This design was run with modified .lib files in place of the original ASAP7 PDK's. Gate delays, capacitances and power were changed (see the excerpt below), so these are not the results of the original ASAP7. The PDK's .lef, .gds and wire RC files are unchanged.

==> config.mk <==
export PLATFORM = asap7
export DESIGN_NAME = elevador_llamadas_flat
export DESIGN_NICKNAME = d
export VERILOG_FILES = /design/src/rtl/elevador_llamadas_pkg.sv /design/src/rtl/elevador_llamadas_if.sv /design/src/rtl/elevador_llamadas_antirrebote.sv /design/src/rtl/elevador_llamadas.sv /design/src/flat_wrapper.sv
export SDC_FILE = /design/constraint.sdc
export NUM_CORES = 1
export LEC_CHECK = 0
export BUFFER_PORTS_ARGS = -buffer_cell BUFx3_ASAP7_75t_R
export CAP_MARGIN = 40
export CORE_MARGIN = 0.5
export CORE_UTILIZATION = 55
export CORNER = TC
export CTS_CLUSTER_DIAMETER = 5
export CTS_CLUSTER_SIZE = 12
export DETAILED_ROUTE_END_ITERATION = 6
export HOLD_SLACK_MARGIN = 15.0
export PLACE_DENSITY = 0.74
export REMOVE_ABC_BUFFERS = 1
export SETUP_SLACK_MARGIN = 5.0
export SYNTH_ARGS = -nofsm -noshare
export SYNTH_HDL_FRONTEND = slang
export SYNTH_SLANG_ARGS = --single-unit
export TC_NLDM_LIB_FILES = /design/modified/asap7sc7p5t_AO_RVT_TT_nldm_211120.lib /design/modified/asap7sc7p5t_INVBUF_RVT_TT_nldm_220122.lib /design/modified/asap7sc7p5t_OA_RVT_TT_nldm_211120.lib /design/modified/asap7sc7p5t_SIMPLE_RVT_TT_nldm_211120.lib /design/modified/asap7sc7p5t_SEQ_RVT_TT_nldm_220123.lib
export TNS_END_PERCENT = 5
==> constraint.sdc <==
# times in ps, capacitances in fF
create_clock -name clk -period 480 [get_ports clk]
set_input_delay 96 -clock clk [delete_from_list [all_inputs] [get_ports clk]]
set_output_delay 96 -clock clk [all_outputs]
set_load 5 [all_outputs]
==> src/rtl/elevador_llamadas_pkg.sv <==
// Shared definitions for the elevator call-conditioning stage.
// Contents: state encoding of the call arbiter, the floor one-hot type and
// constants, and the round-robin pick helper used by the arbiter.
package elevador_llamadas_pkg;

   typedef enum logic [1:0] {
      ST_IDLE   = 2'b00,
      ST_GRANT  = 2'b01,
      ST_MOVING = 2'b10,
      ST_DWELL  = 2'b11
   } state_t;

   // One bit per floor, bit0 = floor 1
   typedef logic [2:0] floor_t;

   localparam floor_t FL_NONE = 3'b000;
   localparam floor_t FL1     = 3'b001;
   localparam floor_t FL2     = 3'b010;
   localparam floor_t FL3     = 3'b100;

   // Next floor upward, wrapping floor 3 back to floor 1
   function automatic floor_t rotl(input floor_t f);
      return {f[1:0], f[2]};
   endfunction

   // First pending floor scanning rr+1, rr+2, rr; FL_NONE when nothing is found
   function automatic floor_t pick(input floor_t pend, input floor_t rr);
      floor_t c1;
      floor_t c2;
      c1 = rotl(rr);
      c2 = rotl(c1);
      if ((pend & c1) != FL_NONE) begin
         pick = c1;
      end else if ((pend & c2) != FL_NONE) begin
         pick = c2;
      end else if ((pend & rr) != FL_NONE) begin
         pick = rr;
      end else begin
         pick = FL_NONE;
      end
   endfunction

endpackage

==> src/rtl/elevador_llamadas_if.sv <==
// Bundle between the call-conditioning stage and its surroundings.
//  p_raw, f_raw : raw call buttons / floor sensors (bit0 = floor 1)
//  mup, mdw     : motor commands coming back from the elevator FSM
//  p1..p3, s    : granted call and inhibit towards the elevator FSM
//  f1..f3       : debounced floor sensors towards the elevator FSM
//  pend         : latched pending calls for the indicator LEDs
// master drives the raw inputs and motor commands; slave is the conditioning stage.
interface elevador_llamadas_if;
   import elevador_llamadas_pkg::*;

   floor_t p_raw;
   floor_t f_raw;
   logic   mup;
   logic   mdw;
   logic   p1;
   logic   p2;
   logic   p3;
   logic   s;
   logic   f1;
   logic   f2;
   logic   f3;
   floor_t pend;

   modport master (
      output p_raw, f_raw, mup, mdw,
      input  p1, p2, p3, s, f1, f2, f3, pend
   );

   modport slave (
      input  p_raw, f_raw, mup, mdw,
      output p1, p2, p3, s, f1, f2, f3, pend
   );

endinterface

==> src/rtl/elevador_llamadas_antirrebote.sv <==
// Single-bit synchroniser plus debouncer.
//  clk   : system clock
//  reset : asynchronous active-low reset, output and counter go to 0
//  din   : raw asynchronous, bouncy input
//  dout  : debounced level; takes the synchronised value once it has been
//          seen DB_CYCLES consecutive cycles different from the current output
// Latency from a clean din edge to dout is DB_CYCLES+2 cycles.
module elevador_llamadas_antirrebote #(
   parameter int DB_CYCLES = 500000,
   parameter int CNT_W     = 23
) (
   input  logic clk,
   input  logic reset,
   input  logic din,
   output logic dout
);

   localparam logic [CNT_W-1:0] CNT_ZERO = {CNT_W{1'b0}};
   localparam logic [CNT_W-1:0] CNT_ONE  = {{(CNT_W-1){1'b0}}, 1'b1};
   localparam logic [CNT_W-1:0] CNT_LAST = CNT_W'(DB_CYCLES - 1);

   logic [1:0]       sync_r;
   logic [CNT_W-1:0] cnt_r;
   logic             dout_r;

   // Two-flop synchroniser against metastability on the raw input
   always_ff @(posedge clk or negedge reset) begin
      if (!reset) begin
         sync_r <= 2'b00;
      end else begin
         sync_r <= {sync_r[0], din};
      end
   end

   // Counts consecutive samples that disagree with the output; any agreeing
   // sample restarts the count, so bounces shorter than DB_CYCLES are dropped
   always_ff @(posedge clk or negedge reset) begin
      if (!reset) begin
         cnt_r  <= CNT_ZERO;
         dout_r <= 1'b0;
      end else if (sync_r[1] == dout_r) begin
         cnt_r  <= CNT_ZERO;
      end else if (cnt_r >= CNT_LAST) begin
         cnt_r  <= CNT_ZERO;
         dout_r <= sync_r[1];
      end else begin
         cnt_r  <= cnt_r + CNT_ONE;
      end
   end

   assign dout = dout_r;

endmodule

==> src/rtl/elevador_llamadas.sv <==
// Call-conditioning stage in front of the 3-floor elevator FSM.
// Debounces the call buttons and floor sensors, latches pending calls and
// hands exactly one call at a time to the FSM, with round-robin fairness.
//  clk   : system clock
//  reset : asynchronous active-low reset; drops every pending call
//  bus   : elevador_llamadas_if.slave
//          in  p_raw, f_raw, mup, mdw
//          out p1..p3 (granted call, at most one high), s (1 = FSM ignores p),
//              f1..f3 (debounced sensors), pend (latched calls)
// All outputs are registered. p != 000 only in GRANT/MOVING, where s = 0.
module elevador_llamadas
   import elevador_llamadas_pkg::*;
#(
   parameter int DB_CYCLES    = 500000,
   parameter int DWELL_CYCLES = 2500000,
   parameter int GRANT_TOUT   = 5000000,
   parameter int CNT_W        = 23
) (
   input  logic clk,
   input  logic reset,
   elevador_llamadas_if.slave bus
);

   localparam logic [CNT_W-1:0] CNT_ZERO   = {CNT_W{1'b0}};
   localparam logic [CNT_W-1:0] CNT_ONE    = {{(CNT_W-1){1'b0}}, 1'b1};
   localparam logic [CNT_W-1:0] CNT_MAX    = {CNT_W{1'b1}};
   localparam logic [CNT_W-1:0] TOUT_LAST  = CNT_W'(GRANT_TOUT - 1);
   localparam logic [CNT_W-1:0] DWELL_LAST = CNT_W'(DWELL_CYCLES - 1);

   floor_t           p_db_s;
   floor_t           f_db_s;
   floor_t           p_db_q_r;
   floor_t           here_s;
   floor_t           rise_s;
   floor_t           clr_s;
   floor_t           picked_s;
   logic             parked_s;
   logic             active_s;

   state_t           state_r;
   state_t           state_s;
   floor_t           sel_r;
   floor_t           sel_s;
   floor_t           rr_r;
   floor_t           rr_s;
   floor_t           pend_r;
   floor_t           pend_s;
   logic [CNT_W-1:0] cnt_r;
   logic [CNT_W-1:0] cnt_s;
   logic [CNT_W-1:0] cnt_inc_s;

   floor_t           p_r;
   floor_t           p_s;
   logic             s_r;
   logic             s_s;
   floor_t           f_r;

   for (genvar i = 0; i < 3; i++) begin : g_db
      elevador_llamadas_antirrebote #(
         .DB_CYCLES (DB_CYCLES),
         .CNT_W     (CNT_W)
      ) u_db_p (
         .clk   (clk),
         .reset (reset),
         .din   (bus.p_raw[i]),
         .dout  (p_db_s[i])
      );
      elevador_llamadas_antirrebote #(
         .DB_CYCLES (DB_CYCLES),
         .CNT_W     (CNT_W)
      ) u_db_f (
         .clk   (clk),
         .reset (reset),
         .din   (bus.f_raw[i]),
         .dout  (f_db_s[i])
      );
   end

   // Next-state, pending-call latch and output decode
   always_comb begin
      state_s   = state_r;
      sel_s     = sel_r;
      rr_s      = rr_r;
      cnt_s     = cnt_r;
      picked_s  = pick(pend_r, rr_r);
      parked_s  = ~bus.mup & ~bus.mdw;
      here_s    = parked_s ? f_db_s : FL_NONE;
      rise_s    = p_db_s & ~p_db_q_r;
      active_s  = (state_r == ST_GRANT) || (state_r == ST_MOVING);
      cnt_inc_s = (cnt_r == CNT_MAX) ? cnt_r : (cnt_r + CNT_ONE);

      // A press at the floor the car is parked on is ignored; arrival at the
      // selected floor clears it, and clearing beats a simultaneous press
      if (active_s && ((here_s & sel_r) != FL_NONE)) begin
         clr_s = sel_r;
      end else begin
         clr_s = FL_NONE;
      end
      pend_s = (pend_r | (rise_s & ~here_s)) & ~clr_s;

      case (state_r)
         ST_IDLE: begin
            // picked_s is FL_NONE only if rr_r has lost its one-hot form
            if ((pend_r != FL_NONE) && parked_s && (picked_s != FL_NONE)) begin
               sel_s   = picked_s;
               state_s = ST_GRANT;
               cnt_s   = CNT_ZERO;
            end else begin
               state_s = ST_IDLE;
            end
         end
         ST_GRANT: begin
            // Timeout recovers from an FSM that never answers the grant
            if (bus.mup || bus.mdw) begin
               state_s = ST_MOVING;
            end else if ((here_s & sel_r) != FL_NONE) begin
               state_s = ST_DWELL;
               cnt_s   = CNT_ZERO;
               rr_s    = sel_r;
            end else if (cnt_r == TOUT_LAST) begin
               state_s = ST_IDLE;
            end else begin
               cnt_s   = cnt_inc_s;
            end
         end
         ST_MOVING: begin
            // Stopping away from the selected floor returns the call to arbitration
            if (parked_s) begin
               if ((f_db_s & sel_r) != FL_NONE) begin
                  state_s = ST_DWELL;
                  cnt_s   = CNT_ZERO;
                  rr_s    = sel_r;
               end else begin
                  state_s = ST_IDLE;
               end
            end else begin
               state_s = ST_MOVING;
            end
         end
         ST_DWELL: begin
            if (cnt_r == DWELL_LAST) begin
               state_s = ST_IDLE;
            end else begin
               cnt_s   = cnt_inc_s;
            end
         end
         default: begin
            state_s = ST_IDLE;
            sel_s   = FL_NONE;
            rr_s    = FL1;
            cnt_s   = CNT_ZERO;
         end
      endcase

      if ((state_s == ST_GRANT) || (state_s == ST_MOVING)) begin
         p_s = sel_s;
         s_s = 1'b0;
      end else begin
         p_s = FL_NONE;
         s_s = 1'b1;
      end
   end

   // Arbiter state, latched calls and registered outputs
   always_ff @(posedge clk or negedge reset) begin
      if (!reset) begin
         state_r  <= ST_IDLE;
         sel_r    <= FL_NONE;
         rr_r     <= FL1;
         cnt_r    <= CNT_ZERO;
         pend_r   <= FL_NONE;
         p_db_q_r <= FL_NONE;
         p_r      <= FL_NONE;
         s_r      <= 1'b1;
         f_r      <= FL_NONE;
      end else begin
         state_r  <= state_s;
         sel_r    <= sel_s;
         rr_r     <= rr_s;
         cnt_r    <= cnt_s;
         pend_r   <= pend_s;
         p_db_q_r <= p_db_s;
         p_r      <= p_s;
         s_r      <= s_s;
         f_r      <= f_db_s;
      end
   end

   assign bus.p1   = p_r[0];
   assign bus.p2   = p_r[1];
   assign bus.p3   = p_r[2];
   assign bus.s    = s_r;
   assign bus.f1   = f_r[0];
   assign bus.f2   = f_r[1];
   assign bus.f3   = f_r[2];
   assign bus.pend = pend_r;

endmodule

==> src/flat_wrapper.sv <==
// flat-port wrapper written by rule: the top's interface ports become plain ports
module elevador_llamadas_flat import elevador_llamadas_pkg::*;
#(
   parameter int DB_CYCLES    = 500000,
   parameter int DWELL_CYCLES = 2500000,
   parameter int GRANT_TOUT   = 5000000,
   parameter int CNT_W        = 23
)
  (clk, reset, bus_p_raw, bus_f_raw, bus_mup, bus_mdw, bus_p1, bus_p2, bus_p3, bus_s, bus_f1, bus_f2, bus_f3, bus_pend);
  elevador_llamadas_if bus_i ();
  input  logic clk;
  input  logic reset;
  input wire logic [$bits(bus_i.p_raw)-1:0] bus_p_raw;
  input wire logic [$bits(bus_i.f_raw)-1:0] bus_f_raw;
  input wire logic [$bits(bus_i.mup)-1:0] bus_mup;
  input wire logic [$bits(bus_i.mdw)-1:0] bus_mdw;
  output wire logic [$bits(bus_i.p1)-1:0] bus_p1;
  output wire logic [$bits(bus_i.p2)-1:0] bus_p2;
  output wire logic [$bits(bus_i.p3)-1:0] bus_p3;
  output wire logic [$bits(bus_i.s)-1:0] bus_s;
  output wire logic [$bits(bus_i.f1)-1:0] bus_f1;
  output wire logic [$bits(bus_i.f2)-1:0] bus_f2;
  output wire logic [$bits(bus_i.f3)-1:0] bus_f3;
  output wire logic [$bits(bus_i.pend)-1:0] bus_pend;
  assign bus_i.p_raw = bus_p_raw;
  assign bus_i.f_raw = bus_f_raw;
  assign bus_i.mup = bus_mup;
  assign bus_i.mdw = bus_mdw;
  assign bus_p1 = bus_i.p1;
  assign bus_p2 = bus_i.p2;
  assign bus_p3 = bus_i.p3;
  assign bus_s = bus_i.s;
  assign bus_f1 = bus_i.f1;
  assign bus_f2 = bus_i.f2;
  assign bus_f3 = bus_i.f3;
  assign bus_pend = bus_i.pend;
  elevador_llamadas #(.DB_CYCLES(DB_CYCLES), .DWELL_CYCLES(DWELL_CYCLES), .GRANT_TOUT(GRANT_TOUT), .CNT_W(CNT_W)) u_core (.clk(clk), .reset(reset), .bus(bus_i));
endmodule
==> asap7_excerpts/config.mk <==
# Some lines of asap7/config.mk
# A value set with ?= is a default, which the design's own settings replace.
export DONT_USE_CELLS          = *x1p*_ASAP7* *xp*_ASAP7*
export DONT_USE_CELLS          += SDF* ICG*
export IO_PLACER_H             ?= M4
export IO_PLACER_V             ?= M5
export PLACE_DENSITY ?= 0.60
export MIN_ROUTING_LAYER       ?= M2
export MIN_CLK_ROUTING_LAYER   ?= M4
export MAX_ROUTING_LAYER       ?= M7
==> asap7_excerpts/tech.lef <==
# Some lines of asap7/lef/asap7_tech_1x_201209.lef
LAYER M1
  TYPE ROUTING ;
  DIRECTION VERTICAL ;
  PITCH 0.036 ;
  WIDTH 0.018 ;
END M1
LAYER M2
  TYPE ROUTING ;
  DIRECTION HORIZONTAL ;
  WIDTH 0.018 ;
  PITCH 0.045 0.036 ;
END M2
LAYER M3
  TYPE ROUTING ;
  DIRECTION VERTICAL ;
  PITCH 0.036 ;
  WIDTH 0.018 ;
END M3
LAYER M4
  TYPE ROUTING ;
  DIRECTION HORIZONTAL ;
  PITCH 0.048 ;
  WIDTH 0.024 ;
END M4
LAYER M5
  TYPE ROUTING ;
  DIRECTION VERTICAL ;
  PITCH 0.048 ;
  WIDTH 0.024 ;
END M5
LAYER M6
  TYPE ROUTING ;
  DIRECTION HORIZONTAL ;
  PITCH 0.064 ;
  WIDTH 0.032 ;
END M6
LAYER M7
  TYPE ROUTING ;
  DIRECTION VERTICAL ;
  PITCH 0.064 ;
  WIDTH 0.032 ;
  TYPE ROUTING ;
  DIRECTION VERTICAL ;
END M7
# Some lines of asap7/lef/asap7sc7p5t_28_R_1x_220121a.lef
SITE asap7sc7p5t
  CLASS CORE ;
  SIZE 0.054 BY 0.270 ;
END asap7sc7p5t
==> asap7_excerpts/setRC.tcl <==
# Some lines of asap7/setRC.tcl
# Resistance in kohm and capacitance in fF, per um of wire. Final timing uses extracted values instead.
set_layer_rc -layer M2 -resistance 4.62311E-02 -capacitance 1.84542E-01
set_layer_rc -layer M3 -resistance 3.63251E-02 -capacitance 1.53955E-01
set_layer_rc -layer M4 -resistance 2.03083E-02 -capacitance 1.89434E-01
set_layer_rc -layer M5 -resistance 1.93005E-02 -capacitance 1.71593E-01
set_layer_rc -layer M6 -resistance 1.18619E-02 -capacitance 1.76146E-01
set_layer_rc -layer M7 -resistance 1.25311E-02 -capacitance 1.47030E-01
set_wire_rc -signal -resistance 3.23151E-02 -capacitance 1.73323E-01
set_wire_rc -clock -resistance 5.13971E-02 -capacitance 1.44549E-01
==> asap7_excerpts/modified/cells.lib <==
/* modified .lib: these are not the original PDK's values */
/* Excerpt of the modified library that the flow read. It holds, for a selection of cell families,
   the type with the most instances after synthesis (run 1). Some cells of the worst setup path
   after synthesis (run 1) are included. Some of that path's arcs have their delay table, with only
   the index points near the path's slews and loads. Of an arc's conditions, only those that set its
   delay on the path are kept. The other tables are samples, cut to their first index points. All
   files have the units and conditions of the first. Everything else is left out. */
/* /design/modified/asap7sc7p5t_AO_RVT_TT_nldm_211120.lib (modified) */
library (asap7sc7p5t_AO_RVT_TT_nldm_211120) {
  delay_model : table_lookup;
  capacitive_load_unit (1,ff);
  leakage_power_unit : "1pW";
  time_unit : "1ps";
  voltage_unit : "1V";
  input_threshold_pct_fall : 50;
  input_threshold_pct_rise : 50;
  nom_voltage : 0.7;
  output_threshold_pct_fall : 50;
  output_threshold_pct_rise : 50;
  slew_lower_threshold_pct_fall : 10;
  slew_lower_threshold_pct_rise : 10;
  slew_upper_threshold_pct_fall : 90;
  slew_upper_threshold_pct_rise : 90;
  lu_table_template (delay_template_7x7_x1) {
    variable_1 : input_net_transition;
    variable_2 : total_output_net_capacitance;
  }
  cell (AO21x1_ASAP7_75t_R) {
    area : 0.08748;
    leakage_power () {
      value : 129.826;
    }
    pin (Y) {
      direction : output;
      function : "(A1 * A2) + (B)";
      max_capacitance : 46.08;
      timing () {
        related_pin : "A1";
        timing_sense : positive_unate;
        timing_type : combinational;
        cell_rise (delay_template_7x7_x1) {
          index_1 ("5, 10, 20");
          index_2 ("0.72, 1.44");
          values ( \
            "24.233, 28.9894", \
            "25.8432, 30.5973", \
            "28.801, 33.5601" \
          );
        }
      }
    }
    pin (A1) {
      direction : input;
      capacitance : 0.583826;
    }
    pin (A2) {
      direction : input;
      capacitance : 0.598521;
    }
    pin (B) {
      direction : input;
      capacitance : 0.599274;
    }
  }
}
/* /design/modified/asap7sc7p5t_INVBUF_RVT_TT_nldm_220122.lib (modified) */
library (asap7sc7p5t_INVBUF_RVT_TT_nldm_211120) {
  lu_table_template (delay_template_7x7_x1) {
    variable_1 : input_net_transition;
    variable_2 : total_output_net_capacitance;
  }
  cell (BUFx12f_ASAP7_75t_R) {
    area : 0.26244;
    pin (Y) {
      direction : output;
      function : "A";
      max_capacitance : 368.64;
      timing () {
        related_pin : "A";
        timing_sense : positive_unate;
        timing_type : combinational;
        cell_fall (delay_template_7x7_x1) {
          index_1 ("5, 10, 20");
          index_2 ("5.76, 11.52");
          values ( \
            "14.4653, 16.5661", \
            "16.128, 18.2346", \
            "19.244, 21.3428" \
          );
        }
      }
    }
    pin (A) {
      direction : input;
      capacitance : 1.68687;
    }
  }
  cell (BUFx2_ASAP7_75t_R) {
    area : 0.0729;
    leakage_power () {
      value : 125.512;
    }
    pin (Y) {
      direction : output;
      function : "A";
      max_capacitance : 92.16;
    }
    pin (A) {
      direction : input;
      capacitance : 0.384681;
    }
  }
  cell (INVx1_ASAP7_75t_R) {
    area : 0.04374;
    leakage_power () {
      value : 63.4369;
    }
    pin (Y) {
      direction : output;
      function : "!A";
      max_capacitance : 46.08;
      timing () {
        related_pin : "A";
        timing_sense : negative_unate;
        timing_type : combinational;
        cell_rise (delay_template_7x7_x1) {
          index_1 ("5, 10, 20");
          index_2 ("0.72, 1.44");
          values ( \
            "8.77208, 12.4984", \
            "11.0482, 14.7522", \
            "14.7234, 19.3911" \
          );
        }
      }
    }
    pin (A) {
      direction : input;
      capacitance : 0.650924;
    }
  }
}
/* /design/modified/asap7sc7p5t_OA_RVT_TT_nldm_211120.lib (modified) */
library (asap7sc7p5t_OA_RVT_TT_nldm_211120) {
  lu_table_template (delay_template_7x7_x1) {
    variable_1 : input_net_transition;
    variable_2 : total_output_net_capacitance;
  }
  cell (OA21x2_ASAP7_75t_R) {
    area : 0.10206;
    leakage_power () {
      value : 135.145;
    }
    pin (Y) {
      direction : output;
      function : "(A1 * B) + (A2 * B)";
      max_capacitance : 92.16;
    }
    pin (A1) {
      direction : input;
      capacitance : 0.504762;
    }
    pin (A2) {
      direction : input;
      capacitance : 0.532251;
    }
    pin (B) {
      direction : input;
      capacitance : 0.521115;
    }
  }
  cell (OAI21x1_ASAP7_75t_R) {
    area : 0.11664;
    pin (Y) {
      direction : output;
      function : "(!A1 * !A2) + (!B)";
      max_capacitance : 46.08;
      timing () {
        related_pin : "B";
        timing_sense : negative_unate;
        timing_type : combinational;
        when : "(!A1 * A2)";
        cell_rise (delay_template_7x7_x1) {
          index_1 ("5, 10, 20, 40");
          index_2 ("0.72, 1.44");
          values ( \
            "6.58973, 8.26744", \
            "8.51483, 10.3324", \
            "11.2676, 13.7497", \
            "14.9886, 18.5247" \
          );
        }
      }
    }
    pin (A1) {
      direction : input;
      capacitance : 1.01228;
    }
    pin (A2) {
      direction : input;
      capacitance : 0.866772;
    }
    pin (B) {
      direction : input;
      capacitance : 1.13813;
    }
  }
}
/* /design/modified/asap7sc7p5t_SIMPLE_RVT_TT_nldm_211120.lib (modified) */
library (asap7sc7p5t_SIMPLE_RVT_TT_nldm_211120) {
  lu_table_template (delay_template_7x7_x1) {
    variable_1 : input_net_transition;
    variable_2 : total_output_net_capacitance;
  }
  power_lut_template (power_template_7x7_x1) {
    variable_1 : input_transition_time;
    variable_2 : total_output_net_capacitance;
  }
  cell (AND2x4_ASAP7_75t_R) {
    area : 0.1458;
    pin (Y) {
      direction : output;
      function : "(A * B)";
      max_capacitance : 184.32;
      timing () {
        related_pin : "A";
        timing_sense : positive_unate;
        timing_type : combinational;
        cell_fall (delay_template_7x7_x1) {
          index_1 ("5, 10, 20");
          index_2 ("2.88, 5.76");
          values ( \
            "26.4299, 30.6518", \
            "28.8227, 33.0534", \
            "33.9067, 38.1612" \
          );
        }
      }
    }
    pin (A) {
      direction : input;
      capacitance : 0.900082;
    }
    pin (B) {
      direction : input;
      capacitance : 0.868047;
    }
  }
  cell (AND3x1_ASAP7_75t_R) {
    area : 0.08748;
    leakage_power () {
      value : 78.5928;
    }
    pin (Y) {
      direction : output;
      function : "(A * B * C)";
      max_capacitance : 46.08;
      internal_power () {
        related_pin : "C";
        rise_power (power_template_7x7_x1) {
          index_1 ("5, 10");
          index_2 ("0.72, 1.44, 2.88");
          values ( \
            "0.155763, 0.162557, 0.16986", \
            "0.150641, 0.157124, 0.164471" \
          );
        }
      }
    }
    pin (A) {
      direction : input;
      capacitance : 0.518984;
    }
    pin (B) {
      direction : input;
      capacitance : 0.486653;
    }
    pin (C) {
      direction : input;
      capacitance : 0.486015;
    }
  }
  cell (NAND2x1_ASAP7_75t_R) {
    area : 0.08748;
    leakage_power () {
      value : 70.2513;
    }
    pin (Y) {
      direction : output;
      function : "(!A) + (!B)";
      max_capacitance : 46.08;
      timing () {
        related_pin : "A";
        timing_sense : negative_unate;
        timing_type : combinational;
        cell_rise (delay_template_7x7_x1) {
          index_1 ("5, 10");
          index_2 ("0.72, 1.44");
          values ( \
            "10.6884, 13.7415", \
            "12.4553, 15.6086" \
          );
        }
      }
      internal_power () {
        related_pin : "B";
        rise_power (power_template_7x7_x1) {
          index_1 ("5, 10, 20");
          index_2 ("0.72, 1.44, 2.88");
          values ( \
            "0.195834, 0.203624, 0.209934", \
            "0.18813, 0.194233, 0.201293", \
            "0.180508, 0.185152, 0.192187" \
          );
        }
      }
    }
    pin (A) {
      direction : input;
      capacitance : 0.861459;
    }
    pin (B) {
      direction : input;
      capacitance : 0.861588;
    }
  }
  cell (NOR2x1_ASAP7_75t_R) {
    area : 0.08748;
    leakage_power () {
      value : 65.6502;
    }
    pin (Y) {
      direction : output;
      function : "(!A * !B)";
      max_capacitance : 46.08;
      timing () {
        related_pin : "A";
        timing_sense : negative_unate;
        timing_type : combinational;
        cell_rise (delay_template_7x7_x1) {
          index_1 ("5, 10");
          index_2 ("0.72, 1.44");
          values ( \
            "7.50189, 9.76969", \
            "8.71725, 11.003" \
          );
        }
      }
    }
    pin (A) {
      direction : input;
      capacitance : 1.02139;
    }
    pin (B) {
      direction : input;
      capacitance : 1.03752;
    }
  }
  cell (OR3x1_ASAP7_75t_R) {
    area : 0.08748;
    leakage_power () {
      value : 137.313;
    }
    pin (Y) {
      direction : output;
      function : "(A) + (B) + (C)";
      max_capacitance : 46.08;
    }
    pin (A) {
      direction : input;
      capacitance : 0.473207;
    }
    pin (B) {
      direction : input;
      capacitance : 0.44245;
    }
    pin (C) {
      direction : input;
      capacitance : 0.442678;
    }
  }
  cell (OR5x1_ASAP7_75t_R) {
    area : 0.11664;
    pin (Y) {
      direction : output;
      function : "(A) + (B) + (C) + (D) + (E)";
      max_capacitance : 46.08;
      timing () {
        related_pin : "B";
        timing_sense : positive_unate;
        timing_type : combinational;
        cell_fall (delay_template_7x7_x1) {
          index_1 ("10, 20");
          index_2 ("0.72, 1.44");
          values ( \
            "35.9704, 39.9228", \
            "37.8166, 41.773" \
          );
        }
      }
    }
    pin (A) {
      direction : input;
      capacitance : 0.413329;
    }
    pin (B) {
      direction : input;
      capacitance : 0.375734;
    }
    pin (C) {
      direction : input;
      capacitance : 0.374405;
    }
    pin (D) {
      direction : input;
      capacitance : 0.374909;
    }
    pin (E) {
      direction : input;
      capacitance : 0.404755;
    }
  }
  cell (TIEHIx1_ASAP7_75t_R) {
    area : 0.04374;
    leakage_power () {
      value : 0.806686;
    }
    pin (H) {
      direction : output;
      function : "1";
    }
  }
  cell (XOR2x2_ASAP7_75t_R) {
    area : 0.16038;
    leakage_power () {
      value : 296.726;
    }
    pin (Y) {
      direction : output;
      function : "(A * !B) + (!A * B)";
      max_capacitance : 92.16;
      timing () {
        related_pin : "A";
        timing_sense : positive_unate;
        timing_type : combinational;
        when : "!B";
        cell_rise (delay_template_7x7_x1) {
          index_1 ("5, 10, 20");
          index_2 ("1.44, 2.88, 5.76");
          values ( \
            "25.533, 29.8633, 37.2847", \
            "26.8701, 31.1975, 38.6188", \
            "29.3494, 33.6566, 41.052" \
          );
        }
      }
    }
    pin (A) {
      direction : input;
      capacitance : 0.663003;
    }
    pin (B) {
      direction : input;
      capacitance : 0.699862;
    }
  }
}
/* /design/modified/asap7sc7p5t_SEQ_RVT_TT_nldm_220123.lib (modified) */
library (asap7sc7p5t_SEQ_RVT_TT_nldm_220123) {
  lu_table_template (delay_template_7x7) {
    variable_1 : input_net_transition;
    variable_2 : total_output_net_capacitance;
  }
  power_lut_template (passive_power_template_7x1) {
    variable_1 : input_transition_time;
  }
  cell (DFFASRHQNx1_ASAP7_75t_R) {
    area : 0.37908;
    leakage_power () {
      value : 233.73;
    }
    pin (QN) {
      direction : output;
      function : "IQN";
      max_capacitance : 46.08;
      timing () {
        related_pin : "CLK";
        timing_sense : non_unate;
        timing_type : rising_edge;
        cell_fall (delay_template_7x7) {
          index_1 ("5, 10");
          index_2 ("0.72, 1.44, 2.88");
          values ( \
            "58.0711, 64.5276, 74.6099", \
            "59.9709, 66.4423, 76.5294" \
          );
        }
      }
    }
    pin (CLK) {
      direction : input;
      capacitance : 0.347174;
      internal_power () {
        when : "(!D * !RESETN * !SETN * !QN)";
        rise_power (passive_power_template_7x1) {
          index_1 ("5, 10");
          values ( \
            "0.245653, 0.242979" \
          );
        }
      }
    }
    pin (D) {
      direction : input;
      capacitance : 0.421259;
    }
    pin (RESETN) {
      direction : input;
      capacitance : 0.554842;
    }
    pin (SETN) {
      direction : input;
      capacitance : 0.809588;
    }
    ff (IQN,IQNN) {
      clear : "!SETN";
      clocked_on : "CLK";
      next_state : "!D";
      preset : "!RESETN";
    }
  }
}
(results with the modified .lib)
# Cells and area after synthesis (run 1), for the excerpt's cell types
# synth_cell_usage
lib_cell	n	area_um2
DFFASRHQNx1	176	66.718
AND3x1	110	9.623
NAND2x1	72	6.299
INVx1	58	2.537
OR3x1	52	4.549
OA21x2	36	3.674
OAI21x1	34	3.966
XOR2x2	30	4.811
OR5x1	26	3.033
BUFx2	25	1.822
AO21x1	14	1.225
NOR2x1	13	1.137
BUFx12f	2	0.525
AND2x4	1	0.146
TIEHIx1	1	0.044
other types (19)	151	15.892
all cells	801	126.000

# Cell delays on the worst setup path before layout (run 1)
# Ideal clock, no wire load.
# synth_launch
path_kind	reg-to-reg
launch_clk_at_ps	0.0
# synth_arcs
lib_cell	pins	edge_in_out	input_transition_ps	output_load_fF	cell_delay_ps
DFFASRHQNx1	CLK -> QN	rise -> fall	0.0	0.87	57.5
BUFx6f	A -> Y	fall -> fall	25.0	4.16	21.2
AND2x4	A -> Y	fall -> fall	8.7	2.12	27.1
OA33x2	A3 -> Y	fall -> fall	11.7	0.35	42.6
OA211x2	B -> Y	fall -> fall	14.6	2.47	46.2
OA211x2	C -> Y	fall -> fall	21.4	1.51	48.0
OA211x2	A2 -> Y	fall -> fall	17.7	0.87	37.6
BUFx6f	A -> Y	fall -> fall	15.3	5.94	19.5
BUFx12f	A -> Y	fall -> fall	10.2	7.08	16.7
BUFx3	A -> Y	fall -> fall	8.4	6.86	22.3
OR5x1	B -> Y	fall -> fall	17.7	1.14	39.7
OAI21x1	B -> Y	fall -> rise	17.1	0.42	9.5
# synth_path_end
arrival_time_ps	387.7
required_ps	450.3
path_slack_ps	62.7

(results with the modified .lib)
==> reports/results.ini, run 1 <==
[setup_path]
cpMostUsedCell = OA211x2
critPathLaunchType = register
worstPathMaxFanout = 21
reg2reg_setup_slack_ps = 38
crit_chain = OR2x2, OA33x2, OA211x2, OA211x2, OA211x2, BUFx6f, AO21x1, AO32x1
critPathKind = register to register
r2r-end = u_core.cnt_r[2]
cp-end-kind = register
r2r-start = u_core.rr_r[1]
max_stage_delay_ps = 87
cp_num_buf_inv = 1
cp_data_arrival_time_ps = 500
cp_data_required_time_ps = 538
crit_family = compound AO/OA/AOI/OAI gates
rr_worst_depth = 8
cpMaxStageDelayCell = DFFASRHQNx1

[route]
wl_m3_um = 994
firstDrtPassIters = 4
wl_per_cell_um = 1.73
wl_m4_um = 134
top_layer = M5
totalWireLength_um = 1930
drt_iter0_drc = 227
ant_nets = 0
dr_total_vias = 7983
wl_m2_um = 781
vias_per_cell = 7.15
drc = 0

[yosys]
ys_ff_latch = 176
syn_area_um2 = 126
avgSynthCellArea_um2 = 0.157
synth_fa_ha_area_share_pct = 0
synthCells = 801
synth.yosys.seq_area_share_pct = 53.0
synth_compound_area_share_pct = 11.5
synth_comb_area_leader = simple AND/OR/NAND/NOR gates
async_reset_ff_share_pct = 100
yosysWarningCount = 1
synth_xor_area_share_pct = 3.82
synthSimpleGateAreaFrac_pct = 27.1
yosysUniqueCellTypes = 34
ys.flop_type = DFFASRHQNx1

[layout]
drive_above_1_share_pct = 21.1
area_growth_pct = 12.5
final_cell_mix = DFFASRHQNx1 (176), TIEHIx1 (176), AND3x1 (110)
final_area_um2 = 142
antenna_cells = 0
fin_nets = 1004

[clock_tree]
clk_latency_ps = 67
hold_buffers = 0
clock-root-buffer = BUFx4
cts.sinks = 176
cts-resized-gates = 0
post-cts-setup-buffers = 0
path_clk_slew_ps = 14
cts_tree = built
clockBufferDepth = 2
cts-buffers-inserted = 17
htree_levels = 4

[placed_design]
dpl_cell_area_um2 = 137
hpwl_um = 1350
gp_congestion = 0.527
portBuffers = 19

[sta]
finalHoldViolations = 0
tightestPinTransition_ps = 142
slew_headroom_pct = 55.7
post-route-period-util_pct = 92.1
fmax_mhz = 2260
finalSetupViolCount = 0
rsz0062_at_grt = no
slew_violations = 0
min_period_ps = 442
fin_skew_ps = 4.77
setup-tns-final_ps = 0

[worst_hold_path]
hold_depth = 1
hold_class = input pin to register
hold_path_startpoint = bus_f_raw[2]
min_to = u_core.g_db[2].u_db_f.sync_r[0]

[global_routing]
grt_max_degree = 65
grt_util_all_layers_pct = 9.34
grt_pass1_vias = 7256
grt-ovfl-total = 0
grt_pass1_wl_um = 3260

[die]
design.core.area_um2 = 224
rows = 55
die_h_um = 16.1
die_area_um2 = 260
die_x_um = 16.1
start_util_pct = 56.3
ios = 20

[outcome]
status = finished, final reports clean

[flow_run]
max_cap_violations = 0

[power]
p_per_area_mw_per_mm2 = 4650
ir_worst_vdd_v = 0.00274
p_leak_uw = 0.0926

[metal layers]
metal / vias to the layer above / global-route usage (%)
M1: 3009 / -
M2: 4609 / 23.0
M3: 342 / 19.0
M4: 23 / 2.48
M5: 0 / 1.57
M6: 0 / 0
M7: - / 0
[report_power, final]
group	total, uW	internal [uW]	switching, uW
logic	55.7	24.5	31.1
clock network	328	191	137
registers	276	260	16.4
[cells in the mapped netlist, types with 10 or more instances]
library cell / count / area (um^2)
AOI21x1: 10 / 1.17
AND4x1: 12 / 1.22
OR5x1: 26 / 3.03
DFFASRHQNx1: 176 / 66.7
OR4x1: 22 / 2.25
OA211x2: 10 / 1.17
NOR2x1: 13 / 1.14
AND3x1: 110 / 9.62
NAND2x1: 72 / 6.30
BUFx2: 25 / 1.82
OAI21x1: 34 / 3.97
INVx1: 58 / 2.54
OR3x1: 52 / 4.55
AO21x1: 14 / 1.22
AND2x2: 23 / 2.01
XOR2x2: 30 / 4.81
OR2x2: 39 / 3.41
OA21x2: 36 / 3.67
[state kept, by name, summed over array words and instances (netlist names)]
register                   count
u_core.bus.pend                3
u_core.bus.s                   1
u_core.cnt_r                  23
u_core.f_r                     3
u_core.g_db.u_db_f.cnt_r      57
u_core.g_db.u_db_f.dout        3
u_core.g_db.u_db_f.sync_r      6
u_core.g_db.u_db_p.cnt_r      57
u_core.g_db.u_db_p.dout        3
u_core.g_db.u_db_p.sync_r      6
u_core.p_db_q_r                3
u_core.p_r                     3
u_core.rr_r                    3
u_core.sel_r                   3
u_core.state_r                 2
[logic make-up after synthesis]
kind of cell / after synthesis
buf+inv: 94
flops: 176
xor+xnor: 30
compound gates: 127
other cells: 1
simple gates: 373
[area by class of cell]
class	instances	area [um^2]
Tap cell	110	3.21
Sequential cell	176	66.7
Fill cell	1185	82.0
Tie cell	176	7.70
Clock inverter	10	0.831
Timing Repair Buffer	31	2.83
Inverter	62	2.78
Multi-Input combinational cell	530	53.5
Clock buffer	22	4.17
[stage by stage]
step / total power, uW / hold slack [ps] / instances / setup WS (ps) / utilization, %
floorplan: 320 / 53.5 / 944 / -0.488 / -
global placement: 336 / 53.6 / 1085 / 44.2 / 61.1
detailed placement: 336 / 54.7 / 1085 / 38.7 / 61.1
CTS: 664 / 23.2 / 1117 / 41.5 / 63.3
global route: 681 / 20.8 / 1117 / 29.1 / 63.3
finish: 660 / 25.7 / 1117 / 37.9 / 63.3
[worst max-delay path by stage]
stage                             endpoint  cells past startpoint               start
after floorplan           u_core.cnt_r[10]                      7  u_core.bus.pend[2]
after global placement     u_core.cnt_r[8]                      8      u_core.rr_r[1]
after detailed placement   u_core.cnt_r[8]                      8      u_core.rr_r[1]
after CTS                 u_core.cnt_r[19]                      8      u_core.rr_r[1]
after global routing       u_core.cnt_r[2]                      8      u_core.rr_r[1]
final                      u_core.cnt_r[2]                      8      u_core.rr_r[1]
No activity file was read; power rests on OpenSTA's default activity.
==> inputs of run 2 (changes only) <==
--- a/config.mk
+++ b/config.mk
@@ -14,7 +14,7 @@
 export CTS_CLUSTER_SIZE = 12
 export DETAILED_ROUTE_END_ITERATION = 6
 export HOLD_SLACK_MARGIN = 15.0
-export PLACE_DENSITY = 0.74
+export PLACE_DENSITY_LB_ADDON = 0.15
 export REMOVE_ABC_BUFFERS = 1
 export SETUP_SLACK_MARGIN = 5.0
 export SYNTH_ARGS = -nofsm -noshare
(results with the modified .lib)
==> run 2 against run 1 <==
- non-clock buffer count is 1 lower
- setup slack worse by 5.8 ps
- worst hold slack better by 0.17 ps
- combinational power hardly changed
- global-route usage is 0.25 points higher
- critical path depth stayed put
- core utilization is 0.16 points higher
- clock power is 7.9% higher
- final cell count hardly changed
- largest cell class unchanged
- highest routed layer unchanged
==> reports/results.ini, run 2 (synthesis results as in run 1) <==
[layout]
antenna_cells = 0  ; unchanged
layout.cells.non_filler = 1116  ; was 1117
drive_above_1_share_pct = 21.0  ; was 21.1%
fin_nets = 1003  ; was 1004
final_cell_mix = DFFASRHQNx1 (176), TIEHIx1 (176), AND3x1 (110)  ; unchanged
area_growth_pct = 12.8  ; was 12.5%
postLayoutCoreUtil_pct = 63.5  ; was 63.3%
reg.largest.list = u_core.g_db.u_db_f.cnt_r (57), u_core.g_db.u_db_p.cnt_r (57), u_core.cnt_r (23)  ; unchanged
nFillCells = 1206  ; was 1185

[global_routing]
grt-ovfl-total = 0  ; unchanged
grt_util_all_layers_pct = 9.59  ; was 9.34%
grt_pass1_vias = 7346  ; was 7256
grt_pass1_wl_um = 3350  ; was 3260 um
grt_max_degree = 69  ; was 65

[clock_tree]
clockBufferDepth = 2  ; unchanged
cts-resized-gates = 0  ; unchanged
htree_levels = 4  ; unchanged
cts_tree = built  ; unchanged
cts.sinks = 176  ; unchanged
post-cts-setup-buffers = 0  ; unchanged
hold_buffers = 0  ; unchanged
path_clk_slew_ps = 14  ; about the same
cts-buffers-inserted = 17  ; unchanged
clk_latency_ps = 67  ; about the same
clock-root-buffer = BUFx4  ; unchanged

[die]
die_area_um2 = 260  ; unchanged
design.core.area_um2 = 224  ; unchanged
die_x_um = 16.1  ; unchanged
start_util_pct = 56.3  ; unchanged
die_h_um = 16.1  ; unchanged
ios = 20  ; unchanged
rows = 55  ; unchanged

[sta]
slew_violations = 0  ; unchanged
setup-tns-final_ps = 0  ; unchanged
min_period_ps = 448  ; was 442 ps
rsz0062_at_grt = no  ; unchanged
finalSetupViolCount = 0  ; unchanged
slew_headroom_pct = 54.6  ; was 55.7%
fin_skew_ps = 5.24  ; was 4.77 ps
finalHoldViolations = 0  ; unchanged
tightestPinTransition_ps = 145  ; was 142 ps
post-route-period-util_pct = 93.3  ; was 92.1%
fmax_mhz = 2230  ; was 2260 MHz

[placed_design]
placed_cells = 1084  ; was 1085
gp_congestion = 0.542  ; was 0.527
portBuffers = 19  ; unchanged
hpwl_um = 1360  ; was 1350 um

[flow_run]
max_cap_violations = 0  ; unchanged

[setup_path]
cp_data_required_time_ps = 524  ; was 538 ps
critPathLaunchType = register  ; unchanged
cp-startpoint = u_core.rr_r[1]  ; unchanged
cpMaxStageDelayCell = DFFASRHQNx1  ; unchanged
cpMostUsedCell = OA211x2  ; unchanged
cp_data_arrival_time_ps = 492  ; was 500 ps
critPathKind = register to register  ; unchanged
r2r-start = u_core.rr_r[1]  ; unchanged
worstPathMaxFanout = 19  ; was 21
max_stage_delay_ps = 85  ; was 87 ps
crit_chain = OR2x2, OA33x2, OA211x2, OA211x2, OA211x2, BUFx6f, NOR2x1, AO221x1  ; was OR2x2, OA33x2, OA211x2, OA211x2, OA211x2, BUFx6f, AO21x1, AO32x1
cp-end-kind = register  ; unchanged

[route]
drc = 0  ; unchanged
firstDrtPassIters = 4  ; unchanged
drt_iter0_drc = 188  ; was 227
wl_per_cell_um = 1.75  ; was 1.73 um
vias_per_cell = 7.09  ; was 7.15
dr_total_vias = 7911  ; was 7983
ant_nets = 0  ; unchanged
totalWireLength_um = 1950  ; was 1930 um

[power]
p_sw_share_pct = 27.0  ; was 27.9%
power_uw = 685  ; was 660 uW
p_leak_uw = 0.0931  ; was 0.0926 uW
p_per_area_mw_per_mm2 = 4820  ; was 4650 mW/mm^2
power.share.sequential_pct = 40.3  ; was 41.9%
ir_worst_vdd_v = 0.00391  ; was 0.00274 V
power.internal_uw = 500  ; was 475 uW
clkPwrFrac_pct = 51.6  ; was 49.7%
p_sw_uw = 185  ; was 184 uW
p_comb_share_pct = 8.1  ; was 8.4%

[outcome]
status = finished, final reports clean  ; unchanged

[worst_hold_path]
hold_path_startpoint = bus_p_raw[2]  ; was bus_f_raw[2]
hold_class = input pin to register  ; unchanged

==> run 2: cell types whose count changed in the layout (fill, tap and decap cells not counted) <==
| cell | previous run | this run |
|---|---|---|
| BUFx10 | 19 | 17 |
| BUFx24 | 0 | 2 |
| INVx4 | 4 | 2 |
| BUFx3 | 29 | 28 |
| INVx2 | 4 | 5 |
| INVx5 | 2 | 3 |
==> run 2: power by group through the flow <==
stage | Clock (uW) | Sequential (uW) | Combinational (uW)
floorplan | 0 | 280 | 39.9
global placement | 0 | 281 | 54.6
detailed placement | 0 | 281 | 55.1
CTS | 358 | 276 | 55.2
global route | 372 | 277 | 59.7
finish | 354 | 276 | 55.4
==> run 2: path summary, 6_finish.rpt <==
kind	endpoint	slack [ps]	depth (start not counted)
worst max-delay path	u_core.cnt_r[8]	32	8
worst min-delay path	u_core.g_db[2].u_db_p.sync_r[0]	26	1
worst max register to register	u_core.cnt_r[8]	32	8
worst min register to register	u_core.g_db[1].u_db_p.sync_r[1]	52	1
max in group asynchronous	u_core.sel_r[2]	323	2
min in group asynchronous	u_core.g_db[0].u_db_p.cnt_r[11]	43	1
==> run 2: worst max-delay path, delay by kind of cell, from the launching register on <==
| kind | cells | cell delay (ps) |
|---|---|---|
| flip-flops | 1 | 85 |
| AO/OA/AOI/OAI | 5 | 248 |
| buffers and inverters | 1 | 34 |
| AND/OR/NAND/NOR | 2 | 52 |
==> run 2: layout make-up <==
type,instances,area (um^2),share of cell area (%)
Tap cell,110,3.21,2.26
Clock buffer,22,4.64,3.26
Multi-Input combinational cell,530,53.5,37.6
Tie cell,176,7.70,5.42
Timing Repair Buffer,30,2.74,1.93
Inverter,62,2.78,1.96
Sequential cell,176,66.7,47.0
Clock inverter,10,0.816,0.575
==> run 2: metrics by stage <==
stage                     cell area (um^2)  hold WS [ps]  setup WS (ps)
after detailed placement               137          54.8           33.8
after floorplan                        131          53.5         -0.488
after CTS                              142          23.5           35.2
final                                  142          25.8           32.1
after global routing                   142          20.3           22.7
after global placement                 137          54.0           35.3
==> run 2: routing by layer <==
metal | vias up | share of wire, % | wire, um | GRT usage (%)
M7 | - | 0 | 0 | 0
M6 | 0 | 0 | 0 | 0
M5 | 0 | 1.1 | 22 | 1.85
M4 | 25 | 7.5 | 146 | 2.37
M3 | 356 | 52 | 1010 | 19.2
M2 | 4523 | 39 | 767 | 23.9
M1 | 3007 | - | - | -
==> inputs of run 3 (changes only) <==
--- a/config.mk
+++ b/config.mk
@@ -6,8 +6,8 @@
 export NUM_CORES = 1
 export LEC_CHECK = 0
 export BUFFER_PORTS_ARGS = -buffer_cell BUFx3_ASAP7_75t_R
-export CAP_MARGIN = 40
-export CORE_MARGIN = 0.5
+export CAP_MARGIN = 20
+export CORE_MARGIN = 1
 export CORE_UTILIZATION = 55
 export CORNER = TC
 export CTS_CLUSTER_DIAMETER = 5
(results with the modified .lib)
==> run 3 against run 2 <==
- non-clock buffer count is 1 higher
- sequential share of layout area is 0.17 points lower
- global-route usage shrank 1.4 points
- count of clock-buffer cells in the layout is 1 higher
- clock skew grew 0.60 ps
- core utilization up 0.23 points
- critical path type unchanged
- largest cell class unchanged
==> reports/results.ini, run 3 (synthesis results as in run 1) <==
[layout]
antenna_cells = 0  ; unchanged
nFillCells = 1151  ; was 1206
drive_above_1_share_pct = 21.0  ; unchanged
layout.cells.non_filler = 1116  ; unchanged
fin_nets = 1004  ; was 1003
final_cell_mix = DFFASRHQNx1 (176), TIEHIx1 (176), AND3x1 (110)  ; unchanged
final_area_um2 = 143  ; was 142 um^2
postLayoutCoreUtil_pct = 63.7  ; was 63.5%
reg.largest.list = u_core.g_db.u_db_f.cnt_r (57), u_core.g_db.u_db_p.cnt_r (57), u_core.cnt_r (23)  ; unchanged
area_growth_pct = 13.2  ; was 12.8%

[clock_tree]
cts-resized-gates = 0  ; unchanged
clk_latency_ps = 68  ; was 67 ps
hold_buffers = 0  ; unchanged
post-cts-setup-buffers = 0  ; unchanged
cts.sinks = 176  ; unchanged
path_clk_slew_ps = 14  ; about the same
htree_levels = 4  ; unchanged
clock-root-buffer = BUFx4  ; unchanged
cts_tree = built  ; unchanged
clockBufferDepth = 2  ; unchanged
cts-buffers-inserted = 17  ; unchanged

[route]
drt_iter0_drc = 232  ; was 188
wl_m3_um = 1020  ; was 1010 um
wl_m2_um = 763  ; was 767 um
wl_m4_um = 148  ; was 146 um
vias_per_cell = 7.15  ; was 7.09
wl_per_cell_um = 1.75  ; about the same
totalWireLength_um = 1960  ; was 1950 um
drc = 0  ; unchanged
ant_nets = 0  ; unchanged
dr_total_vias = 7984  ; was 7911
firstDrtPassIters = 4  ; unchanged

[die]
ios = 20  ; unchanged
start_util_pct = 56.3  ; unchanged
die_area_um2 = 294  ; was 260 um^2
design.core.area_um2 = 224  ; unchanged
rows = 55  ; unchanged
die_h_um = 17.1  ; was 16.1 um
die_x_um = 17.1  ; was 16.1 um

[global_routing]
grt_pass1_vias = 7225  ; was 7346
grt-ovfl-total = 0  ; unchanged
grt_util_all_layers_pct = 8.23  ; was 9.59%
grt_max_degree = 70  ; was 69
grt_pass1_wl_um = 3300  ; was 3350 um

[setup_path]
critPathKind = register to register  ; unchanged
worstPathMaxFanout = 16  ; was 19
cp_data_arrival_time_ps = 479  ; was 492 ps
cp_data_required_time_ps = 523  ; was 524 ps
cp-end-kind = register  ; unchanged
critPathLaunchType = register  ; unchanged

[sta]
hold_ws_ps = 24.9  ; was 25.8 ps
fmax_mhz = 2300  ; was 2230 MHz
fin_skew_ps = 5.83  ; was 5.24 ps
finalHoldViolations = 0  ; unchanged
slew_violations = 0  ; unchanged
finalSetupViolCount = 0  ; unchanged
rsz0062_at_grt = no  ; unchanged
min_period_ps = 436  ; was 448 ps
slew_headroom_pct = 42.0  ; was 54.6%
post-route-period-util_pct = 90.7  ; was 93.3%
tightestPinTransition_ps = 185  ; was 145 ps
finalWorstSetupSlack_ps = 44.5  ; was 32.1 ps

[placed_design]
portBuffers = 19  ; unchanged
place_ws_ps = 45.3  ; was 33.8 ps
dpl_cell_area_um2 = 137  ; about the same
hpwl_um = 1340  ; was 1360 um
placed_cells = 1085  ; was 1084
gp_congestion = 0.524  ; was 0.542

[flow_run]
max_cap_violations = 0  ; unchanged

[power]
ir_worst_vdd_v = 0.00383  ; was 0.00391 V
p_leak_uw = 0.0939  ; was 0.0931 uW
p_per_area_mw_per_mm2 = 5000  ; was 4820 mW/mm^2

[worst_hold_path]
hold_class = input pin to register  ; unchanged

[outcome]
status = finished, final reports clean  ; unchanged

run 3: final cells by class:
type,instances,area (um^2),area share (%)
Clock buffer,23,5.16,3.62
Clock inverter,8,0.729,0.511
Inverter,62,2.78,1.95
Multi-Input combinational cell,530,53.5,37.5
Sequential cell,176,66.7,46.8
Tap cell,110,3.21,2.25
Tie cell,176,7.70,5.40
Timing Repair Buffer,31,2.83,1.98
run 3: path summary, 6_finish.rpt:
kind / startpoint / end / slack [ps] / cells past startpoint
worst min register to register: u_core.g_db[0].u_db_p.sync_r[0] / u_core.g_db[0].u_db_p.sync_r[1] / 50 / 1
worst min-delay path: bus_p_raw[2] / u_core.g_db[2].u_db_p.sync_r[0] / 25 / 1
worst max-delay path: u_core.rr_r[0] / u_core.cnt_r[8] / 44 / 8
worst max register to register: u_core.rr_r[0] / u_core.cnt_r[8] / 44 / 8
min in group asynchronous: reset / u_core.g_db[0].u_db_p.cnt_r[6] / 41 / 1
max in group asynchronous: reset / u_core.g_db[1].u_db_f.cnt_r[5] / 325 / 2
run 3: through the flow:
stage	power, uW	TNS, ps
after floorplan	320	-1.95
after global placement	336	0
after detailed placement	337	0
after CTS	716	0
after global routing	732	0
final	713	0
run 3: routing by layer:
metal,share of wire (%),track usage [%]
M7,0,0
M6,0,0
M5,1.3,1.74
M4,7.6,2.24
M3,52,16.8
M2,39,19.6
run 3: worst max-delay path: stages, from the launching register on:
cell         delay (ps)
DFFASRHQNx1          79
INVx1                29
OA33x2               45
OA211x2              47
OA211x2              49
OA211x2              53
BUFx3                36
NOR2x1               23
AO221x1              47
run 3: report_power, final:
part           total (uW)  internal, uW  switching (uW)
logic                55.8          24.7            31.1
clock network         380           242             138
registers             276           260            16.8
total                 713           526             186
